==> config.mk <==
export PLATFORM = asap7
export DESIGN_NAME = pipeline_ctrl
export DESIGN_NICKNAME = d
export VERILOG_FILES = /design/src/rtl/pipeline_pkg.sv /design/src/rtl/pipeline_ctrl_hazard_detect.sv /design/src/rtl/pipeline_ctrl.sv
export SDC_FILE = /design/constraint.sdc
export NUM_CORES = 1
export LEC_CHECK = 0
export BUFFER_PORTS_ARGS = -buffer_cell BUFx2_ASAP7_75t_R
export CORE_MARGIN = 1
export CORE_UTILIZATION = 40
export CORNER = BC
export DETAILED_ROUTE_END_ITERATION = 10
export PLACE_DENSITY_LB_ADDON = 0.12
export SLEW_MARGIN = 0
export SYNTH_ARGS = -nofsm -noshare
export SYNTH_HDL_FRONTEND = slang
export SYNTH_SLANG_ARGS = --single-unit
==> constraint.sdc <==
# times in ps, capacitances in fF
create_clock -name clk -period 335 [get_ports clk]
set_clock_uncertainty 10 [all_clocks]
set_input_delay 83.75 -clock clk [delete_from_list [all_inputs] [get_ports clk]]
set_output_delay 83.75 -clock clk [all_outputs]
set_load 2 [all_outputs]
==> src/rtl/pipeline_pkg.sv <==
// Shared definitions for the pipeline stall/flush sequencer:
// FSM state encoding, register-specifier width and the bubble value
// that a flushed inter-stage buffer loads.
package pipeline_pkg;

    localparam int REG_W = 5;

    typedef enum logic [1:0] {
        ST_RUN   = 2'd0,
        ST_HOLD  = 2'd1,
        ST_FLUSH = 2'd2
    } state_t;

    // A flushed buffer loads all zeros, which decodes as a no-op with no
    // memory read, no branch and no register write.
    localparam logic [31:0] BUBBLE = 32'h0000_0000;

endpackage

==> src/rtl/pipeline_ctrl_hazard_detect.sv <==
// Pure combinational event decode for the pipeline sequencer:
//   taken - branch in MEM whose EX/MEM zero flag is set
//   lu    - load in EX writing a register that the ID instruction reads
// Register $zero is never a hazard.
module hazard_detect
    import pipeline_pkg::*;
#(
    parameter int REG_W = pipeline_pkg::REG_W
) (
    input  logic [REG_W-1:0] id_rs,
    input  logic [REG_W-1:0] id_rt,
    input  logic             id_uses_rt,
    input  logic             ex_mem_read,
    input  logic [REG_W-1:0] ex_rd,
    input  logic             mem_branch,
    input  logic             mem_zf,
    output logic             lu,
    output logic             taken
);

    logic rd_nonzero_s;
    logic rs_match_s;
    logic rt_match_s;

    assign rd_nonzero_s = (ex_rd != {REG_W{1'b0}});
    assign rs_match_s   = (ex_rd == id_rs);
    assign rt_match_s   = id_uses_rt & (ex_rd == id_rt);

    assign lu    = ex_mem_read & rd_nonzero_s & (rs_match_s | rt_match_s);
    assign taken = mem_branch & mem_zf;

endmodule

==> src/rtl/pipeline_ctrl.sv <==
// Central stall/flush sequencer for the 5-stage pipeline.
// Buffers: a = IF/ID, b = ID/EX, c = EX/MEM, d = MEM/WB.
// Arbitration: memory hold > taken branch > load-use bubble.
// Control outputs are combinational from state and inputs; they act at
// the next rising edge. A watchdog flags runs of HOLD_MAX hold cycles.
// Optional feature macro: PIPELINE_CTRL_PERF_EN (adds perf counters).
module pipeline_ctrl
    import pipeline_pkg::*;
#(
    parameter int REG_W    = pipeline_pkg::REG_W,
    parameter int HOLD_MAX = 255,
    parameter int CNT_W    = 16
) (
    input  logic             clk,
    input  logic             rst,
    input  logic [REG_W-1:0] id_rs,
    input  logic [REG_W-1:0] id_rt,
    input  logic             id_uses_rt,
    input  logic             ex_mem_read,
    input  logic [REG_W-1:0] ex_rd,
    input  logic             mem_branch,
    input  logic             mem_zf,
    input  logic             mem_hold,
    output logic             pc_en,
    output logic             pc_sel_branch,
    output logic             buf_a_en,
    output logic             buf_b_en,
    output logic             buf_c_en,
    output logic             buf_d_en,
    output logic             buf_a_flush,
    output logic             buf_b_flush,
    output logic             buf_c_flush,
    output logic [1:0]       state,
    output logic             hold_timeout
`ifdef PIPELINE_CTRL_PERF_EN
    ,
    output logic [CNT_W-1:0] perf_stall_cnt,
    output logic [CNT_W-1:0] perf_flush_cnt,
    output logic [CNT_W-1:0] perf_hold_cnt
`endif
);

    // Timeout sets on the edge that completes the HOLD_MAX-th hold cycle.
    localparam logic [CNT_W-1:0] HOLD_LIM = CNT_W'(HOLD_MAX - 1);

    function automatic logic [CNT_W-1:0] sat_inc(input logic [CNT_W-1:0] v);
        sat_inc = (v == {CNT_W{1'b1}}) ? v : v + {{(CNT_W-1){1'b0}}, 1'b1};
    endfunction

    state_t           state_r;
    state_t           state_next_s;
    logic [CNT_W-1:0] wd_r;
    logic             timeout_r;
    logic             lu_s;
    logic             taken_s;

    hazard_detect #(.REG_W(REG_W)) u_hazard (
        .id_rs       (id_rs),
        .id_rt       (id_rt),
        .id_uses_rt  (id_uses_rt),
        .ex_mem_read (ex_mem_read),
        .ex_rd       (ex_rd),
        .mem_branch  (mem_branch),
        .mem_zf      (mem_zf),
        .lu          (lu_s),
        .taken       (taken_s)
    );

    // State register.
    always_ff @(posedge clk) begin
        if (rst) begin
            state_r <= ST_RUN;
        end else begin
            state_r <= state_next_s;
        end
    end

    // Next-state and control decode; HOLD release applies RUN rules so a
    // held taken branch is still redirected.
    always_comb begin
        pc_en         = 1'b1;
        pc_sel_branch = 1'b0;
        buf_a_en      = 1'b1;
        buf_b_en      = 1'b1;
        buf_c_en      = 1'b1;
        buf_d_en      = 1'b1;
        buf_a_flush   = 1'b0;
        buf_b_flush   = 1'b0;
        buf_c_flush   = 1'b0;
        state_next_s  = ST_RUN;
        if (rst) begin
            pc_en       = 1'b0;
            buf_a_en    = 1'b0;
            buf_b_en    = 1'b0;
            buf_c_en    = 1'b0;
            buf_d_en    = 1'b0;
            buf_a_flush = 1'b1;
            buf_b_flush = 1'b1;
            buf_c_flush = 1'b1;
        end else if (mem_hold) begin
            pc_en        = 1'b0;
            buf_a_en     = 1'b0;
            buf_b_en     = 1'b0;
            buf_c_en     = 1'b0;
            buf_d_en     = 1'b0;
            state_next_s = ST_HOLD;
        end else begin
            case (state_r)
                ST_RUN, ST_HOLD: begin
                    if (taken_s) begin
                        pc_sel_branch = 1'b1;
                        buf_a_flush   = 1'b1;
                        buf_b_flush   = 1'b1;
                        buf_c_flush   = 1'b1;
                        state_next_s  = ST_FLUSH;
                    end else if (lu_s) begin
                        pc_en       = 1'b0;
                        buf_a_en    = 1'b0;
                        buf_b_flush = 1'b1;
                    end else begin
                        state_next_s = ST_RUN;
                    end
                end
                ST_FLUSH: begin
                    // ID/EX/MEM carry bubbles: events are ignored.
                    state_next_s = ST_RUN;
                end
                default: begin
                    // Unreachable encoding: squash everything and recover.
                    pc_en       = 1'b0;
                    buf_a_en    = 1'b0;
                    buf_b_en    = 1'b0;
                    buf_c_en    = 1'b0;
                    buf_d_en    = 1'b0;
                    buf_a_flush = 1'b1;
                    buf_b_flush = 1'b1;
                    buf_c_flush = 1'b1;
                end
            endcase
        end
    end

    // Hold watchdog: counts consecutive frozen cycles, sticky timeout flag.
    always_ff @(posedge clk) begin
        if (rst) begin
            wd_r      <= {CNT_W{1'b0}};
            timeout_r <= 1'b0;
        end else if (mem_hold) begin
            wd_r <= sat_inc(wd_r);
            if (wd_r >= HOLD_LIM) begin
                timeout_r <= 1'b1;
            end
        end else begin
            wd_r <= {CNT_W{1'b0}};
        end
    end

    assign state        = state_r;
    assign hold_timeout = timeout_r;

`ifdef PIPELINE_CTRL_PERF_EN
    logic             stall_evt_s;
    logic             flush_evt_s;
    logic [CNT_W-1:0] perf_stall_r;
    logic [CNT_W-1:0] perf_flush_r;
    logic [CNT_W-1:0] perf_hold_r;

    assign flush_evt_s = ~mem_hold & (state_r != ST_FLUSH) & taken_s;
    assign stall_evt_s = ~mem_hold & (state_r != ST_FLUSH) & ~taken_s & lu_s;

    // Saturating performance counters.
    always_ff @(posedge clk) begin
        if (rst) begin
            perf_stall_r <= {CNT_W{1'b0}};
            perf_flush_r <= {CNT_W{1'b0}};
            perf_hold_r  <= {CNT_W{1'b0}};
        end else begin
            if (stall_evt_s) perf_stall_r <= sat_inc(perf_stall_r);
            if (flush_evt_s) perf_flush_r <= sat_inc(perf_flush_r);
            if (mem_hold)    perf_hold_r  <= sat_inc(perf_hold_r);
        end
    end

    assign perf_stall_cnt = perf_stall_r;
    assign perf_flush_cnt = perf_flush_r;
    assign perf_hold_cnt  = perf_hold_r;
`endif

endmodule

==> run metrics, run 1 <==
utilization after layout=50.7%; Worst-Skew Late Latency=34 ps; slowest CP cell=AND5x1; endpoint class of the critical path=output port; fin area=20.4 sq um; final setup fails=0; Final Max Slew Viols=0; DR WL/cell=1.45 um; Slew HR=82.4%; Power Dens Cells=7730 nW/um^2; fin nets=188; commonest non-fill, non-tap cell in the layout=BUFx2; Avg Cell Area, Syn=0.126 sq um; Die Width=8.54 um; max cap viols=0; crit path cell chain=BUFx2 > XNOR2x2 > AND5x1 > AO21x1 > AOI221x1 > BUFx2; post-synthesis sequential area ratio=32.4%; post_cts resized=0; R2R depth=4; Critical Path AT=201 ps; CTS tree=built; vias in the first global route=1,277; peak fanout along the critical path=3; Final min period=294 ps; # port buffers=33; Critical Path Sink=buf_a_en; vias per cell=6.11; setup_tns=0 ps; CP max stage delay=30 ps; hold buffers post-CTS=0; yosys warns=1; area grow syn2layout=19.3%; r2r endpoint=wd_r[14]; Core Area=40.2 sq um; Syn Inst Count=136; # fillers=227; Worst-path clk slew=24 ps; Starting Density=42.5%; ratio of cells with drive above 1 in the final layout=41.2%; DRT Pass-1 Iters=2; Leak=12.2 nW; Detailed Route Iter0 Violations=19; synth unique cells=26; Max Fclk=3400 MHz; Die ar.=72.9 sq um; largest net degree at the start of global routing=18; antenna-violating nets left=0; Final Hold Fails=0; clock root buffer=BUFx2; post-synthesis cell area=17.1 sq um; DRC viols=0; RSZ-0062 raised after global routing=no; Hold Path Class=register to register; ys async rst share=0%; Post-Syn Nets=158; FF+latch area=5.54 sq um; post-CTS setup buffer count=0; Crit Path Class=input pin to output port; total CTS buffers=3; GRT overflow=0; num ports=34; Longest Clk Path Bufs=2; Tcrit/Tclk final=87.9%; # rows=23; Yosys reg bits=19; first-pass GRT wire length=515 um; top_reg_cell synth=DFFHQNx1; most frequent cells in the layout=37 x BUFx2, 19 x DFFHQNx1, 16 x INVx1; DP HPWL=248 um; maximum vdd drop=2.09 mV; area of the multi-input gates=10.1 sq um; GR Util All Layers=5.61%; htree depth=1; diode count=0; most frequent cell on the critical path=BUFx2; Worst-Margin Slew=56.3 ps; clk sinks=19; vias post-DR=1,289; DP Area=20.1 sq um; Die Span Y=8.54 um; Setup crit start kind=input pin; GPL Wtd Cong=0.528; worst reg2reg setup slack=127 ps; CP Data Required Time=241 ps; outcome=complete, no violations; Worst setup startpoint=ex_rd[0]; overall routed net length=307 um; Crit Reg-Reg Startpoint=wd_r[1]
flip-flops by register name, summed over array words and instances, names as in the netlist:
signal	flops
state	2
hold_timeout	1
wd_r	16
synth_stat cells, drive strengths merged, types with 3 or more instances:
library cell	count	area, sq um
AND5	3	0.350
XNOR2	10	1.60
AOI21	3	0.350
OR4	8	0.846
AND2	4	0.350
BUF	8	0.744
NOR2	7	0.612
OA21	3	0.306
OR3	7	0.612
OA211	5	0.583
INV	16	0.700
NAND2	9	0.787
AO21	9	0.787
OR2	4	0.350
DFFHQN	19	5.54
AND3	10	0.889
layout make-up:
cell class,count,share of cell area (%)
clock buffers,4,1.43
flip-flops and latches,19,27.2
inverters,16,3.43
multi-input cells,93,49.6
repair buffers,33,11.8
well taps,46,6.58
worst max-delay path: cells and delay by family:
family	cells	cell delay, ps
AOI/OAI and AO/OA	2	31
xor gates and xnor gates	1	21
buffers and inverters	2	35
and+or+nand+nor	1	30
report_power, final:
| part | total (W) | switching [W] | leakage [nW] | internal, W |
|---|---|---|---|---|
| combinational | 0.0000278 | 0.0000113 | 8.92 | 0.0000165 |
| sequential | 0.0000865 | 0.000000987 | 3.12 | 0.0000856 |
| clock | 0.0000432 | 0.0000272 | 0.174 | 0.0000160 |
| total | 0.000158 | 0.0000396 | 12.2 | 0.000118 |
metrics by stage:
step / hold slack [ps] / total power (W) / setup slack [ps] / instances
after CTS: 27.2 / 0.000159 / 40.5 / 211
after global routing: 28.8 / 0.000162 / 36.5 / 211
after detailed placement: 26.6 / 0.000118 / 40.6 / 207
final: 26.8 / 0.000158 / 40.5 / 211
after global placement: 26.3 / 0.000118 / 41.9 / 207
after floorplan: 25.0 / 0.000107 / 51.6 / 136
cell families after synthesis:
logic type             after synthesis  share of synthesized area (%)
AO/OA/AOI/OAI                       27                           19.2
XOR/XNOR                            10                           9.38
buffers and inverters               24                           8.44
flip-flops                          19                           32.4
AND/OR/NAND/NOR                     56                           30.6
worst min path at each step:
stage,from,end,slack (ps),cells past startpoint
finish,hold_timeout,hold_timeout,27,1
global route,hold_timeout,hold_timeout,29,1
CTS,hold_timeout,hold_timeout,27,1
detailed placement,hold_timeout,hold_timeout,27,1
global placement,hold_timeout,hold_timeout,26,1
floorplan,hold_timeout,hold_timeout,25,1
layer usage:
layer  vias up  wire length (um)  GRT usage [%]
M1         531                 -              -
M2         670               116           11.0
M3          59               141           11.0
M4          29                23           2.19
M5           0                25           3.29
M6           0                 0              0
M7           -                 0              0
(Power assumes the default switching activity.)
==> inputs of run 2 (changes only) <==
--- a/config.mk
+++ b/config.mk
@@ -5,7 +5,9 @@
 export SDC_FILE = /design/constraint.sdc
 export NUM_CORES = 1
 export LEC_CHECK = 0
+export ABC_AREA = 1
 export BUFFER_PORTS_ARGS = -buffer_cell BUFx2_ASAP7_75t_R
+export CORE_ASPECT_RATIO = 0.7
 export CORE_MARGIN = 1
 export CORE_UTILIZATION = 40
 export CORNER = BC
==> run 2 against run 1 <==
Net effect:
- design area grew 7.7%
- critical path depth is 2 higher
- sequential cell count unchanged
- sequential share of layout area decreased by 1.9 points
- via count shrank 8.1%
- largest power group unchanged
==> run metrics, run 2 <==
slowest CP cell=XNOR2x2; vias per cell=5.59 (-8.5%); Detailed Route Iter0 Violations=2 (-17); CP max stage delay=27 ps (-3 ps); most frequent cells in the layout=37 x BUFx2, 23 x INVx1, 19 x AOI21x1, 19 x DFFHQNx1, 12 x XOR2x2; WHS Endpoint=hold_timeout; Avg Cell Area, Syn=0.133 sq um (+5.7%); Yosys reg bits=19 (unchanged); synth unique cells=23 (-12%); first-pass GRT wire length=485 um (-5.8%); DRC viols=0 (unchanged); outcome=complete, no violations; diode count=0 (unchanged); CP Buf/Inv Count=3 (+1); Worst-Margin Slew=148 ps (+91.2 ps); post-synthesis sequential area ratio=29.5% (-2.8 points); # rows=20 (-13%); Tcrit/Tclk final=86.8% (-1.1 points); Die Width=10.2 um (+19%); Synth top area share=29.5% (-2.8 points); RSZ-0062 raised after global routing=no; DP Area=21.7 sq um (+7.8%); ratio of cells with drive above 1 in the final layout=40.7% (-0.51 points); CTS tree=built; fin cells=212 (+0.47%); Power Dens Cells=7330 nW/um^2 (-5.1%); Switch Pwr=0.0000427 W (+7.8%); Max Fclk=3440 MHz (+1.2%); Synth top cells by count=23 x INVx1, 19 x AOI21x1, 19 x DFFHQNx1, 12 x XOR2x2; Leak=13.0 nW (+6.1%); Net Sw Frac=26.5% (+1.4 points); hold buffers post-CTS=0 (unchanged); fin area=22.0 sq um (+7.7%); clk sinks=19 (unchanged); critical path's top delay family=buffers and inverters; DRT Pass-1 Iters=3 (+1); Post-Syn Nets=163 (+3.2%); worst reg2reg setup slack=131 ps (+4 ps); DR WL/cell=1.39 um (-4.7%); Syn Inst Count=141 (+3.7%); register share of total power=53.7% (-1.2 points); ys async rst share=0% (unchanged); Die Span Y=7.73 um (-9.5%); Final Max Slew Viols=0 (unchanged); CP Data Required Time=241 ps (about the same); commonest non-fill, non-tap cell in the layout=BUFx2; logic gate share of total power=20.1% (+2.5 points); max cap viols=0 (unchanged); Final Hold Fails=0 (unchanged); htree depth=1 (unchanged); Worst-path clk slew=23 ps (about the same); antenna-violating nets left=0 (unchanged); overall routed net length=294 um (-4.2%); peak fanout along the critical path=3 (unchanged); Critical Path AT=197 ps (-4 ps); Crit Reg-Reg Startpoint=wd_r[0]; final setup fails=0 (unchanged); Core Area=44.0 sq um (+9.4%); Clk pwr share=26.2% (-1.2 points); Worst-Skew Late Latency=34 ps (about the same); Slew HR=53.9% (-28 points); Worst Hold Depth=1 (unchanged); clock root buffer=BUFx2; R2R depth=7 (+3); total CTS buffers=3 (unchanged); Die ar.=78.7 sq um (+8.0%); yosys warns=1 (unchanged); hold path startpoint=hold_timeout; fin nets=195 (+3.7%); number of flip-flops in the largest register=16 (unchanged); vias in the first global route=1,166 (-8.7%); pre-CTS WS=43.3 ps (+2.63 ps); DP HPWL=246 um (-1.0%); post-CTS setup buffer count=0 (unchanged); num ports=34 (unchanged); setup_tns=0 ps (unchanged); crit path cell chain=BUFx2 > XNOR2x2 > NAND3x1 > NOR2x1 > INVx1 > AOI21x1 > AOI21x1 > BUFx2; # port buffers=33 (unchanged); cell taking the most area after synthesis=DFFHQNx1; GRT overflow=0 (unchanged); post_cts resized=0 (unchanged); Final min period=291 ps (-3.54 ps); most frequent cell after synthesis=INVx1; area grow syn2layout=17.2%; r2r endpoint=wd_r[10]; Top reg by flops=wd_r; setup ws final=44.1 ps (+3.54 ps); dpl cells=208 (+0.48%); Starting Density=42.6% (+0.084 points); vias post-DR=1,185 (-8.1%); Hold Path Class=register to register; largest net degree at the start of global routing=17 (-1); Longest Clk Path Bufs=2 (unchanged); Cell Int Power=0.000118 W (+0.31%); largest cells by area after synthesis=DFFHQNx1 30%, AOI21x1 12%, XOR2x2 10%; GR Util All Layers=4.89% (-0.72 points); maximum vdd drop=1.72 mV (-18%); top_reg_cell synth=DFFHQNx1; post-synthesis cell area=18.8 sq um (+9.6%); endpoint class of the critical path=output port; GPL Wtd Cong=0.515 (-2.6%); Setup crit start kind=input pin; Crit Path Class=input pin to output port
==> run 2: cell types whose count changed in the layout (fill, tap and decap cells not counted), moves of 4 or more <==
| cell | change |
|---|---|
| OR2x2 | -4 |
| INVx1 | +7 |
| AOI21x1 | +16 |
| OA211x2 | -5 |
| AO21x1 | -6 |
| AND3x1 | -8 |
| OR3x1 | -7 |
| NAND3x1 | +5 |
| OR4x1 | -6 |
| XOR2x2 | +12 |
| NOR2x1 | +4 |
==> run 2: power by group through the flow <==
| stage | clock (W) | sequential, W | combinational [W] |
|---|---|---|---|
| global route | 0.0000456 | 0.0000866 | 0.0000337 |
| CTS | 0.0000434 | 0.0000865 | 0.0000327 |
| floorplan | 0 | 0.0000899 | 0.0000222 |
| detailed placement | 0 | 0.0000900 | 0.0000326 |
| global placement | 0 | 0.0000900 | 0.0000323 |
| finish | 0.0000421 | 0.0000865 | 0.0000324 |
==> run 2: kinds of logic (layout without fill, tap and decap cells) <==
kind of cell / after synthesis / after routing / share of synthesized area, %
and+or+nand+nor: 41 / 41 / 24.7
buffers and inverters: 30 / 61 / 9.25
AOI/OAI and AO/OA: 28 / 28 / 16.9
xor gates and xnor gates: 23 / 23 / 19.7
DFF: 19 / 19 / 29.5
==> run 2: per-layer routing <==
metal  wire (um)  GRT usage (%)  vias up
M4            16           2.49       27
M2           126           10.7      613
M6             0              0        0
M7             0              0        -
M1             -              -      501
M3           125           9.22       44
M5            25           1.62        0
==> run 2: through the flow <==
step	total power, W	hold WS [ps]	utilization [%]
floorplan	0.000112	24.0	-
global placement	0.000122	24.8	49.2
detailed placement	0.000123	25.0	49.2
CTS	0.000163	25.5	49.9
global route	0.000166	27.3	49.9
finish	0.000161	25.2	49.9
==> run 2: cell type report <==
| class | count | area (sq um) |
|---|---|---|
| fill | 232 | 22.1 |
| multi-input combinational | 92 | 11.5 |
| sequential | 19 | 5.54 |
| timing repair buffer | 33 | 2.41 |
| tap | 40 | 1.17 |
| inverter | 24 | 1.09 |
| clock buffer | 4 | 0.292 |
==> run 2: how the worst max path moves through the flow <==
stage | to | from | cells after the start | slack (ps)
floorplan | pc_en | id_rt[2] | 7 | 60
global placement | pc_en | ex_rd[2] | 8 | 44
detailed placement | buf_a_en | ex_rd[2] | 8 | 43
CTS | buf_a_en | ex_rd[2] | 8 | 43
global route | buf_a_en | ex_rd[2] | 8 | 37
finish | pc_en | ex_rd[2] | 8 | 44
==> inputs of run 3 (changes only) <==
--- a/config.mk
+++ b/config.mk
@@ -7,6 +7,8 @@
 export LEC_CHECK = 0
 export ABC_AREA = 1
 export BUFFER_PORTS_ARGS = -buffer_cell BUFx2_ASAP7_75t_R
+export CELL_PAD_IN_SITES_DETAIL_PLACEMENT = 0
+export CELL_PAD_IN_SITES_GLOBAL_PLACEMENT = 1
 export CORE_ASPECT_RATIO = 0.7
 export CORE_MARGIN = 1
 export CORE_UTILIZATION = 40
==> run 3 against run 2 <==
Net effect:
- hold slack improved by 0.050 ps
- clock power barely moved
- global-route usage fell by 0.090 points
- largest cell class unchanged
==> run metrics, run 3 (same netlist as run 2, synthesis figures left out) <==
DRC viols=0 (unchanged); # fillers=239 (+3.0%); htree depth=1 (unchanged); hold buffers post-CTS=0 (unchanged); setup_tns=0 ps (unchanged); diode count=0 (unchanged); vias per cell=5.47 (-2.2%); R2R depth=7 (unchanged); DR WL/cell=1.37 um (-1.4%); # rows=20 (unchanged); register share of total power=53.8% (about the same); fin area=22.0 sq um (unchanged); Final min period=291 ps (-0.0800 ps); vias post-DR=1,159 (-2.2%); first-pass GRT wire length=479 um (-1.2%); Final Hold Fails=0 (unchanged); Cell Int Power=0.000118 W (about the same); logic gate share of total power=20.0% (about the same); Critical Path AT=197 ps (about the same); final setup fails=0 (unchanged); Switch Pwr=0.0000424 W (-0.69%); Longest Clk Path Bufs=2 (unchanged); M4 WL=22 um (+38%); DP HPWL=246 um (about the same); fin nets=195 (unchanged); Worst-path clk slew=23 ps (about the same); DP Area=21.7 sq um (unchanged); post_cts resized=0 (unchanged); fin cells=212 (unchanged); CP max stage delay=26 ps (about the same); # port buffers=33 (unchanged); DRT M2 WL=119 um (-5.6%); num ports=34 (unchanged); Hold Path Class=register to register; DRT Pass-1 Iters=3 (unchanged); clock root buffer=BUFx2; Power Dens Cells=7320 nW/um^2 (-0.18%); vias in the first global route=1,206 (+3.4%); Worst-Skew Late Latency=33 ps (about the same); Die ar.=78.7 sq um (unchanged); outcome=complete, no violations; Net Sw Frac=26.4% (-0.13 points); dpl cells=208 (unchanged); max cap viols=0 (unchanged); GRT overflow=0 (unchanged); GPL Wtd Cong=0.471 (-8.5%); endpoint class of the critical path=output port; post-CTS setup buffer count=0 (unchanged); Worst Hold Depth=1 (unchanged); Core Area=44.0 sq um (unchanged); clk sinks=19 (unchanged); antenna-violating nets left=0 (unchanged); DR WL M3=125 um (unchanged); RSZ-0062 raised after global routing=no; Max Fclk=3440 MHz (about the same); number of flip-flops in the largest register=16 (unchanged); maximum vdd drop=1.94 mV (+13%); ratio of cells with drive above 1 in the final layout=40.7% (unchanged); total CTS buffers=3 (unchanged); Detailed Route Iter0 Violations=15 (+13); overall routed net length=290 um (-1.4%); most frequent cells in the layout=37 x BUFx2, 23 x INVx1, 19 x AOI21x1, 19 x DFFHQNx1, 12 x XOR2x2; Clk pwr share=26.2% (about the same); commonest non-fill, non-tap cell in the layout=BUFx2; hold_ws=25.2 ps (+0.0504 ps); Crit path depth=8 (unchanged); largest net degree at the start of global routing=17 (unchanged); Die Span Y=7.73 um (unchanged); Die Width=10.2 um (unchanged); crit path cell chain=BUFx2 > XNOR2x2 > NAND3x1 > NOR2x1 > INVx1 > AOI21x1 > AOI21x1 > BUFx2; slowest CP cell=XNOR2x2; Slew HR=54.0% (+0.14 points); Final Max Slew Viols=0 (unchanged); Leak=13.0 nW (unchanged); area grow syn2layout=17.2% (unchanged); Worst-Margin Slew=147 ps (-0.447 ps); Top reg by flops=wd_r; Starting Density=42.6% (unchanged); Tcrit/Tclk final=86.8% (about the same); Crit Path Class=input pin to output port; CP Buf/Inv Count=3 (unchanged); critical path's top delay family=buffers and inverters; GR Util All Layers=4.80% (-0.090 points); CP Data Required Time=241 ps (about the same); Setup crit start kind=input pin; CTS tree=built; peak fanout along the critical path=3 (unchanged)
run 3: cell type report:
class	count	area [sq um]	area share, %
well taps	40	1.17	5.31
repair buffers	33	2.41	10.9
clock buffers	4	0.292	1.33
multi-input cells	92	11.5	52.2
inverters	24	1.09	4.98
flip-flops and latches	19	5.54	25.2
run 3: final timing paths:
path	start	endpoint	slack (ps)
setup / recovery	ex_rd[2]	buf_a_en	44
hold reg to reg	hold_timeout	hold_timeout	25
setup reg to reg	wd_r[0]	wd_r[10]	130
hold / removal	hold_timeout	hold_timeout	25
run 3: metal layers:
| metal | vias up | GRT usage, % | share of wire [%] |
|---|---|---|---|
| M5 | 0 | 1.45 | 7.6 |
| M3 | 51 | 9.18 | 43 |
| M2 | 583 | 10.7 | 41 |
| M6 | 0 | 0 | 0 |
| M1 | 501 | - | - |
| M4 | 24 | 2.28 | 7.6 |
| M7 | - | 0 | 0 |
run 3: worst reg2reg max path: stages, from the launching register on:
cell      delay, ps
DFFHQNx1         51
NOR2x2           20
NAND2x2          19
NOR2x2           21
NAND2x2          22
INVx4             9
NAND3x2          31
AOI21x1          20
run 3: metrics by stage:
stage / worst slack (ps) / utilization, % / power, W
2_1_floorplan: 60.0 / - / 0.000112
3_3_place_gp: 44.1 / 49.2 / 0.000122
3_5_place_dp: 42.6 / 49.2 / 0.000123
4_1_cts: 42.4 / 49.9 / 0.000162
5_1_grt: 38.4 / 49.9 / 0.000166
6_report: 44.2 / 49.9 / 0.000161
run 3: power by group through the flow:
stage                     combinational [W]  sequential [W]  clock (W)
after CTS                         0.0000327       0.0000865  0.0000433
after detailed placement          0.0000326       0.0000900          0
after floorplan                   0.0000222       0.0000899          0
final                             0.0000322       0.0000865  0.0000421
after global placement            0.0000324       0.0000900          0
after global routing              0.0000337       0.0000866  0.0000459
